[src/rtl/uart_pkg.sv]
// Shared types and frame layout for the UART receive deframer and its FIFO.
package uart_pkg;

  typedef enum logic [1:0] {
    IDLE,
    CHECK,
    WRITE,
    WAIT_LOW
  } deframe_state_t;

  localparam int FRAME_W   = 11;
  localparam int DATA_W    = 8;
  localparam int START_IDX = 0;
  localparam int PAR_IDX   = 9;
  localparam int STOP_IDX  = 10;

  typedef struct packed {
    logic              par_err;
    logic              frame_err;
    logic [DATA_W-1:0] data;
  } rx_entry_t;

endpackage

[src/rtl/uart_rx_fifo.sv]
// Circular-buffer FIFO for deframed entries; a push into a full FIFO is
// accepted only when a pop happens on the same edge.
module uart_rx_fifo #(
  parameter int DEPTH = 4,
  parameter int WIDTH = 10
) (
  input  logic             baud_clk,
  input  logic             reset_n,
  input  logic             push,
  input  logic             pop,
  input  logic [WIDTH-1:0] wdata,
  output logic [WIDTH-1:0] rdata,
  output logic             full,
  output logic             empty
);

  localparam int PW = $clog2(DEPTH);

  logic [PW-1:0]    wr_ptr_q, wr_ptr_d;
  logic [PW-1:0]    rd_ptr_q, rd_ptr_d;
  logic [PW:0]      count_q, count_d;
  logic [WIDTH-1:0] mem_q [DEPTH];
  logic             do_push, do_pop;

  assign empty   = (count_q == '0);
  assign full    = (count_q == (PW+1)'(DEPTH));
  assign do_pop  = pop & ~empty;
  assign do_push = push & (~full | do_pop);
  assign rdata   = empty ? '0 : mem_q[rd_ptr_q];

  always_comb begin
    // NOTE: every output of a combinational block gets a default first so no latch is inferred.
    wr_ptr_d = wr_ptr_q;
    rd_ptr_d = rd_ptr_q;
    count_d  = count_q;
    if (do_push) wr_ptr_d = wr_ptr_q + PW'(1);
    if (do_pop)  rd_ptr_d = rd_ptr_q + PW'(1);
    case ({do_push, do_pop})
      2'b10:   count_d = count_q + 1'b1;
      2'b01:   count_d = count_q - 1'b1;
      default: count_d = count_q;
    endcase
  end

  always_ff @(posedge baud_clk or negedge reset_n) begin
    if (!reset_n) begin
      // NOTE: sequential state uses non-blocking assignments so all flops update together.
      wr_ptr_q <= '0;
      rd_ptr_q <= '0;
      count_q  <= '0;
    end else begin
      wr_ptr_q <= wr_ptr_d;
      rd_ptr_q <= rd_ptr_d;
      count_q  <= count_d;
    end
  end

  // NOTE: storage has no reset; stale contents are never visible because rdata is gated by empty.
  always_ff @(posedge baud_clk) begin
    if (do_push) mem_q[wr_ptr_q] <= wdata;
  end

endmodule

[src/rtl/uart_deframe.sv]
// UART receive deframer: checks start/stop/parity of each SIPO frame and queues
// {par_err, frame_err, data}. Parity checking is enabled by UART_DEFRAME_PARITY_EN.
module uart_deframe
  import uart_pkg::*;
#(
  parameter int FIFO_DEPTH = 4
) (
  input  logic               baud_clk,
  input  logic               reset_n,
  input  logic               recieved_flag,
  input  logic [FRAME_W-1:0] data_parll,
  input  logic               parity_type,
  input  logic               rd_en,
  input  logic               err_clr,
  output logic [DATA_W-1:0]  rx_data,
  output logic               rx_valid,
  output logic               frame_error,
  output logic               parity_error,
  output logic               fifo_full,
  output logic               overrun_error
);

  deframe_state_t     state_q, state_d;
  logic [FRAME_W-1:0] frame_q, frame_d;
  rx_entry_t          entry_q, entry_d;
  rx_entry_t          head;
  logic               overrun_q, overrun_d;
  logic               par_err, push, fifo_empty, overrun_set;

`ifdef UART_DEFRAME_PARITY_EN
  assign par_err = (^frame_q[PAR_IDX:START_IDX+1]) ^ parity_type;
`else
  logic unused_par;
  assign unused_par = parity_type ^ frame_q[PAR_IDX];
  assign par_err    = 1'b0;
`endif

  assign push        = (state_q == WRITE);
  // A pop in the same cycle makes room, so the frame is not lost.
  assign overrun_set = push & fifo_full & ~rd_en;

  always_comb begin
    state_d = state_q;
    frame_d = frame_q;
    entry_d = entry_q;
    unique case (state_q)
      IDLE: begin
        if (recieved_flag) begin
          frame_d = data_parll;
          state_d = CHECK;
        end
      end
      CHECK: begin
        entry_d.data      = frame_q[PAR_IDX-1:START_IDX+1];
        entry_d.frame_err = frame_q[START_IDX] | ~frame_q[STOP_IDX];
        entry_d.par_err   = par_err;
        state_d           = WRITE;
      end
      WRITE:    state_d = WAIT_LOW;
      WAIT_LOW: if (!recieved_flag) state_d = IDLE;
      default:  state_d = IDLE;
    endcase
  end

  always_comb begin
    overrun_d = overrun_q;
    if (err_clr)     overrun_d = 1'b0;
    if (overrun_set) overrun_d = 1'b1;
  end

  always_ff @(posedge baud_clk or negedge reset_n) begin
    if (!reset_n) begin
      state_q   <= IDLE;
      frame_q   <= '0;
      entry_q   <= '0;
      overrun_q <= 1'b0;
    end else begin
      state_q   <= state_d;
      frame_q   <= frame_d;
      entry_q   <= entry_d;
      overrun_q <= overrun_d;
    end
  end

  uart_rx_fifo #(
    .DEPTH (FIFO_DEPTH),
    .WIDTH ($bits(rx_entry_t))
  ) u_fifo (
    .baud_clk (baud_clk),
    .reset_n  (reset_n),
    .push     (push),
    .pop      (rd_en),
    .wdata    (entry_q),
    .rdata    (head),
    .full     (fifo_full),
    .empty    (fifo_empty)
  );

  assign rx_valid      = ~fifo_empty;
  assign rx_data       = head.data;
  assign frame_error   = head.frame_err;
  assign parity_error  = head.par_err;
  assign overrun_error = overrun_q;

endmodule

[config.mk]
export PLATFORM = ihp-sg13g2
export DESIGN_NAME = uart_deframe
export DESIGN_NICKNAME = d
export VERILOG_FILES = /design/src/rtl/uart_pkg.sv /design/src/rtl/uart_rx_fifo.sv /design/src/rtl/uart_deframe.sv
export SDC_FILE = /design/constraint.sdc
export NUM_CORES = 1
export LEC_CHECK = 0
export BUFFER_PORTS_ARGS = -buffer_cell sg13g2_buf_2
export CAP_MARGIN = 15
export CORE_ASPECT_RATIO = 1.5
export CORE_MARGIN = 17
export CORE_UTILIZATION = 52
export CTS_CLUSTER_SIZE = 5
export DETAILED_ROUTE_END_ITERATION = 10
export GPL_ROUTABILITY_DRIVEN = 0
export PLACE_DENSITY = 0.87
export SLEW_MARGIN = 20
export SYNTH_ARGS = -nofsm -noshare
export SYNTH_HDL_FRONTEND = slang
export SYNTH_SLANG_ARGS = --single-unit
[constraint.sdc]
create_clock -name baud_clk -period 0.9 [get_ports baud_clk]
set_input_delay 0.045 -clock baud_clk [delete_from_list [all_inputs] [get_ports baud_clk]]
set_output_delay 0.045 -clock baud_clk [all_outputs]
set_load 0.05 [all_outputs]
### Yosys cells after proc, flatten, opt, wreduce, memory -nomap -nowiden

Memory sizes are Yosys's and may differ from the RTL's.
Index checks and enable logic that the tools add are counted.
W data, S select, Z words.

* memories kept: 1
* bits in registers: 30
* bits in writable memories: 36
* output and inout bits: 13

* eq/ne operators: 8
* bitwise logic cells: 10
* reduce and logical (&&, ||, !) cells: 6
* multiplexer cells: 9
* $add $sub $neg: 4

Memory list
* u_fifo.mem_q: words 4, width 9, read ports 1, clocked after Yosys merged registers in 0, wr ports 1, RTL line uart_rx_fifo.sv:22 `logic [WIDTH-1:0] mem_q [DEPTH];`

Operator list (number)
* $mux W10: 1
* $pmux W2 S4: 1
* $eq A2 B2 Y1 const B: 3
* $pmux W3 S2: 1
* $add A2 B1 Y2 const B: 2
* $and A1 B1 Y1: 4
* $eq A2 B1 Y1 const B: 2
* $mux W1: 4
* $mux W2: 2
* $ne A2 B2 Y1 const B: 2
* $not A1 Y1: 4
* $reduce_and A2 Y1: 2
* $reduce_bool A2 Y1: 2
* $add A3 B1 Y3 const B: 1
* $eq A3 B3 Y1 const B: 1
* $logic_not A3 Y1: 1
* $sub A3 B1 Y3 const B: 1
* $logic_not A2 Y1: 1
* $or A1 B1 Y1: 2

### Longest topological paths before layout

Gate-level depths: netlist of the first run.

* depth after elaboration: 7
* gate-level depth with buffers: 6

### Cells and area by module

From an unflattened synthesis of the first run, not the netlist that was laid out.

* cells, all modules: 217
* area total of the unflattened synthesis: 5713.5 um^2

Modules (own cells, without submodules)
* uart_rx_fifo: times used 1, area each 4124.1 um^2, cells an instance 158, sequential area each 2302.5 um^2
* uart_deframe: times used 1, area each 1589.4 um^2, cells an instance 59, sequential area each 1077.8 um^2

### Worst setup path before layout of the first run

No wires, ideal clock.

* path kind: register to register
* from: reg u_fifo.count_q[1]
* to: reg u_fifo.rd_ptr_q[1]
* setup time: 0.130 ns
* arrival time: 0.922 ns
* path slack: -0.152 ns
* buffers on the path: 1
* stages on the path, launching flop included: 6
* cells stage by stage: dfrbpq_1 -> buf_16 -> nor3_2 -> inv_1 -> nand3_1 -> xnor2_1

* word-level cells in the longest chain between the ends: 3

RTL lines
* start, declared: RTL line uart_rx_fifo.sv:21 `logic [PW:0] count_q, count_d;`
* start signal, assigned: RTL line uart_rx_fifo.sv:54 `count_q <= count_d;`
* $logic_not A3 Y1: RTL line uart_rx_fifo.sv:25 `assign empty = (count_q == '0);`
* $not A1 Y1
* via rx_valid: RTL line uart_deframe.sv:16 `output logic rx_valid,`
* $and A1 B1 Y1: RTL line uart_rx_fifo.sv:27 `assign do_pop = pop & ~empty;`
* end signal, assigned: RTL line uart_rx_fifo.sv:53 `rd_ptr_q <= rd_ptr_d;`
* end, declared: RTL line uart_rx_fifo.sv:20 `logic [PW-1:0] rd_ptr_q, rd_ptr_d;`

The timed path passes the listed nets, and every way through them passes these cells.
A chain may end at the register's enable or synchronous reset.

### Worst setup path after layout of the first run

* from: reg u_fifo.rd_ptr_q[0]
* to: out rx_data[2]

* word-level cells in the longest chain between the ends: 2

RTL lines
* $mem_v2 Z4 W9
* $mux W10: RTL line uart_rx_fifo.sv:29 `assign rdata = empty ? '0 : mem_q[rd_ptr_q];`
* end, declared: RTL line uart_deframe.sv:15 `output logic [DATA_W-1:0] rx_data,`

Every way passes these cells.

==> impl_metrics.yaml, run 1 <==
outcome:
  status: "finished, violations left"
  violations: "max-fanout violations, negative setup slack"
placed_design:
  portBuffers: 26
  postPlaceCellArea_um2: 6010
  hpwl_um: 5590
  numPlacedInstances: 282
  dp_slack_ps: -73.4
grt:
  grt_start_max_net_pins: 17
  grt.total_usage_pct: 6.90
  grt_pass1_vias: 1986
  grt_pass1_wl_um: 13700
  overflow: 0
  antenna_found_initial: 0
power:
  vdd_drop_max_uv: 11900
  leakage_nw: 247
  power_density_nw_per_um2: 1870
critical_path:
  cp.arrival_ps: 1060
  path_cells: "buf_16, mux4_1, nor2b_2, buf_8"
  cp_num_buf_inv: 2
  path_class: "reg -> out"
  required_ps: 850
  crit_fanout: 8
  endpoint_kind: "output pin"
  worst_path_max_delay_cell: "mux4_1"
  cp_top_family: "multiplexers"
  worstSetupStartpointType: "flip-flop"
  slowest_delay_ps: 240
hold_path:
  hold_path.class: "in -> reg"
layout:
  final_area_um2: 7120
  ff_latch_area_um2: 3190
  area_growth_pct: 33.8
  antenna_cells: 0
  multi_input_area_um2: 1980
  fin_nets: 343
  fillers: 386
  drive_gt1_share_pct: 27.1
  final_cells: 339
synth:
  synth_top_area_cell: "dfrbpq_1"
  avgSynthCellArea_um2: 26.2
  synth.distinct_cells: 28
  ys_ff_latch: 65
  netlist_top_cells_count: "dfrbpq_1 (65), mux2_1 (57), nor2b_1 (13)"
  yosysTopAreaCellShare_pct: 59.9
  yosys.cell_count.top_type: "dfrbpq_1"
  ys_seq_area_share_pct: 59.9
  yosysWarnings: 1
  syn_area_um2: 5320
  ys.flop_type: "dfrbpq_1"
  syn-instance-count: 203
  netlist_top_cells_area: "dfrbpq_1 (60%), mux2_1 (19%), mux4_1 (6.4%)"
die:
  fp-row-count: 32
  ios: 30
  start_util_pct: 53.6
  coreArea_um2: 9930
  taps: 0
  dieArea_um2: 18400
  die_h_um: 158
  die-width_um: 117
timing:
  setup_tns_ps: -6980
  finalCriticalPeriod_ps: 1100
  period_share_pct: 122
  worst_slew_pin_slew_ps: 191
  rsz0062_at_grt: "true"
  slew_headroom_pct: 92.4
  whs_ps: 105
  drv_fanout: 1
  setup_viol: 50
  fin_skew_ps: 5.21
  timing.fmax_ghz: 0.909
  drv_slew: 0
  hold_viol_final: 0
  timing.final.ws_setup_ps: -200
cts:
  clk_path_buf_depth: 2
  clkTransAtPathRegs_ps: 30
  numCtsBuffers: 17
  clockRootBuffer: "buf_4"
  cts_max_level: 4
  clk_latency_ps: 330
  cts_sinks: 65
  cts_tree: "built"
detailed_routing:
  wire_per_inst_um: 25.6
  routed_wl_um: 8660
  drc: 0
  drtAntennaViolNets: 0
  via_per_inst: 5.58
  drtIter0Drc: 83
  vias: 1890
  drtPass1Iterations: 4
flow_run:
  cap_violations: 0
layout make-up:
cell class,instances,area share [%]
multi-input combinational,121,27.8
timing repair buffer,80,16.6
tie,37,3.77
sequential,65,44.8
clock inverter,15,1.15
inverter,4,0.408
clock buffer,17,5.50
cell usage in the layout (no fill, tap or decap), types with 4 or more instances in the layout:
master and instances:
dfrbpq_1 63, mux2_1 57, buf_8 36, tiehi 36
buf_2 27, inv_1 17, buf_1 14, dlygate4sd3_1 13
nor2b_2 10, mux4_1 9, xnor2_1 5, o21ai_1 5
nor2_1 5, buf_4 5, nor2b_1 4
power breakdown:
part	total, mW	switching, mW	internal, mW
Clock	2.21	0.827	1.39
Combinational	4.77	1.77	3.00
Sequential	6.36	0.597	5.77
Total	13.3	3.19	10.2
what timing repair did:
item,in CTS,in global routing
setup buffers,8,4
pin swaps,4,2
setup endpoints to repair,49,64
hold endpoints to repair,16,0
resized for setup,39,17
hold buffers,13,0
registers in the layout, summed over array words and instances, names as in the netlist:
register and count:
u_fifo.mem_q 36, frame_q 10, entry_q 9, u_fifo.count_q 3
state_q 2, u_fifo.rd_ptr_q 2, u_fifo.wr_ptr_q 2, overrun_error 1
kinds of logic after synthesis:
logic type	Yosys count	share of synthesized area (%)
DFF	65	59.9
other	2	0.273
and+or+nand+nor	40	7.06
xor gates and xnor gates	5	1.36
AOI/OAI and AO/OA	10	1.88
muxes	66	25.9
buffers and inverters	15	3.68
worst reg2reg max path, stage delays in order (launching register included):
cell and delay (ps):
dfrbpq_2 200, buf_2 80, nor2_2 40, nand3b_1 50, buf_4 100, and4_1 200, buf_8 120, mux2_1 160
routing by layer:
layer   GRT usage, %  vias to the layer above  wire [um]
Metal5             0                        -          0
Metal3          8.29                       42       2970
Metal1             -                     1016          -
Metal4         0.215                        0        349
Metal2          21.1                      832       5340
path summary, 6_finish.rpt:
path	endpoint	depth (start not counted)	from	slack, ps
max	rx_data[2]	4	u_fifo.rd_ptr_q[0]	-200
min	u_fifo.rd_ptr_q[1]	4	rd_en	100
max reg2reg	u_fifo.mem_q[1][8]	7	u_fifo.count_q[1]	-170
min reg2reg	frame_q[3]	1	frame_q[3]	320
max in group asynchronous	u_fifo.rd_ptr_q[1]	3	reset_n	350
min in group asynchronous	u_fifo.wr_ptr_q[0]	2	reset_n	310
per-stage QoR:
step / power, mW / utilization (%)
2_1_floorplan: 9.15 / -
3_3_place_gp: 10.0 / 60.5
3_5_place_dp: 10.2 / 60.5
4_1_cts: 13.2 / 70.6
5_1_grt: 13.9 / 71.7
6_report: 13.3 / 71.7
Power figures use the tool's default switching activity.
==> inputs of run 2 (changes only) <==
- CORE_MARGIN: 17 -> default
==> run 2 against run 1 <==
  * The run still ends with max-fanout violations, negative setup slack unresolved
  * First-iteration DRC count down 7.2%
  * Cell area up 1.2%
  * Maximum frequency down 3.5%
  * Clock skew up 0.73 ps
  * Core utilization up 0.84 points
  * Register-to-register slack worse by 50 ps
  * Largest cell class unchanged
==> impl_metrics.yaml, run 2 (synthesized netlist as in run 1, its figures left out) <==
timing:
  period_share_pct: 127
  setup_viol: 51
  worst_slew_pin_slew_ps: 216
  drv_fanout: 1
  hold_viol_final: 0
  finalCriticalPeriod_ps: 1140
  fin_skew_ps: 5.94
  timing.final.ws_setup_ps: -240
  drv_slew: 0
  setup_tns_ps: -9870
  timing.fmax_ghz: 0.877
  rsz0062_at_grt: "true"
  slew_headroom_pct: 91.4
critical_path:
  path_class: "reg -> out"
  crit_fanout: 8
  path_cells: "buf_8, nor3_2, buf_8, nor2b_2, buf_8"
  slowest_delay_ps: 200
  worst_path_max_delay_cell: "dfrbpq_2"
  endpoint_kind: "output pin"
  rr_worst_depth: 7
  r2r_slack_ps: -220
  rr_endpoint: "u_fifo.mem_q[0][3]"
  crit_top_cell: "buf_8"
  cp_num_buf_inv: 3
  cp.arrival_ps: 1100
  required_ps: 850
  cp_top_family: "buffers and inverters"
  rr_startpoint: "u_fifo.count_q[0]"
  worstSetupStartpointType: "flip-flop"
power:
  leakage_nw: 242
  finalPower_mw: 13.5
  vdd_drop_max_uv: 13600
  power_density_nw_per_um2: 1870
cts:
  numCtsBuffers: 17
  clockRootBuffer: "buf_4"
  cts_sinks: 65
  clkTransAtPathRegs_ps: 40
  clk_latency_ps: 340
  cts_max_level: 4
  cts_tree: "built"
  clk_path_buf_depth: 2
layout:
  fin_nets: 345
  final_common_cell: "dfrbpq_1"
  multi_input_area_um2: 2000
  fillers: 385
  ff_latch_area_um2: 3190
  drive_gt1_share_pct: 29.0
  layout_common_cells: "dfrbpq_1 (60), mux2_1 (57), buf_8 (43)"
  utilization_pct: 72.6
  top_register: "u_fifo.mem_q"
  antenna_cells: 0
  largest_reg_flops: 36
  final_cells: 341
  area_growth_pct: 35.4
  top_regs: "u_fifo.mem_q (36), frame_q (10), entry_q (9)"
die:
  start_util_pct: 53.6
  dieArea_um2: 18700
  coreArea_um2: 9930
  die_h_um: 159
  fp-row-count: 32
  die-width_um: 118
  taps: 0
  ios: 30
grt:
  top_usage_layer: "Metal2"
  overflow: 0
  grt_use_metal4_pct: 0
  use_metal3_pct: 8.83
  grt_util_metal2_pct: 20.1
  grt.total_usage_pct: 6.89
  grt_pass1_vias: 2024
  grt_pass1_wl_um: 13700
  antenna_found_initial: 0
  grt_start_max_net_pins: 17
flow_run:
  cap_violations: 0
detailed_routing:
  drc: 0
  drtAntennaViolNets: 0
  drtPass1Iterations: 4
  drtIter0Drc: 77
  wire_per_inst_um: 26.6
  vias: 1920
  via_per_inst: 5.63
  routed_wl_um: 9050
placed_design:
  numPlacedInstances: 280
  portBuffers: 26
  hpwl_um: 5430
outcome:
  status: "finished, violations left"
  violations: "max-fanout violations, negative setup slack"
hold_path:
  hold_depth: 4
  hold_path.class: "in -> reg"
  hp-start: "rd_en"
  hold_end: "u_fifo.rd_ptr_q[0]"
run 2: changes by cell type in the layout (fill, tap and decap cells not counted), moves of 3 or more:
cell | previous run | this run
buf_8 | 36 | 43
buf_1 | 14 | 18
buf_4 | 5 | 2
buf_2 | 27 | 22
dfrbpq_2 | 2 | 5
dfrbpq_1 | 63 | 60
run 2: through the flow:
step	area (um^2)	hold WS [ps]	setup slack [ps]
2_1_floorplan	5600	142	-89.2
3_3_place_gp	5990	229	-45.2
3_5_place_dp	5990	233	-66.9
4_1_cts	6970	49.8	-231
5_1_grt	7200	91.9	-339
6_report	7200	93.7	-240
run 2: area by class of cell:
class	instances	area share, %
timing repair buffer	82	17.2
multi-input combinational	121	27.8
inverter	4	0.403
tie	37	3.73
clock inverter	15	1.13
clock buffer	17	5.44
sequential	65	44.3
run 2: what timing repair did:
action,CTS,global route
pin swaps,3,6
cloned,0,0
setup endpoints to repair,56,69
resized for setup,38,32
setup buffers,10,10
hold buffers,13,0
endpoints found under the hold margin,14,0
run 2: worst max-delay path by stage:
stage                       start  depth (start not counted)  slack (ps)                  to
2_1_floorplan  u_fifo.rd_ptr_q[0]                          3         -90          rx_data[4]
3_3_place_gp    u_fifo.count_q[0]                          5         -50  u_fifo.mem_q[2][0]
3_5_place_dp    u_fifo.count_q[0]                          5         -70  u_fifo.mem_q[2][1]
4_1_cts        u_fifo.rd_ptr_q[0]                          4        -230          rx_data[2]
5_1_grt         u_fifo.count_q[0]                          5        -340          rx_data[2]
6_report        u_fifo.count_q[0]                          5        -240          rx_data[2]
run 2: routing by layer:
metal,up-vias,wire [um]
Metal4,0,325
Metal2,862,5550
Metal1,1008,-
Metal5,-,0
Metal3,50,3180
run 2: worst min-delay path: stages:
cell	delay (ps)
buf_2	70
buf_1	150
nand2_2	60
xnor2_1	60
run 2: power breakdown:
group	switching (mW)	internal, mW
clock network	0.854	1.39
registers	0.611	5.78
logic	1.79	3.05
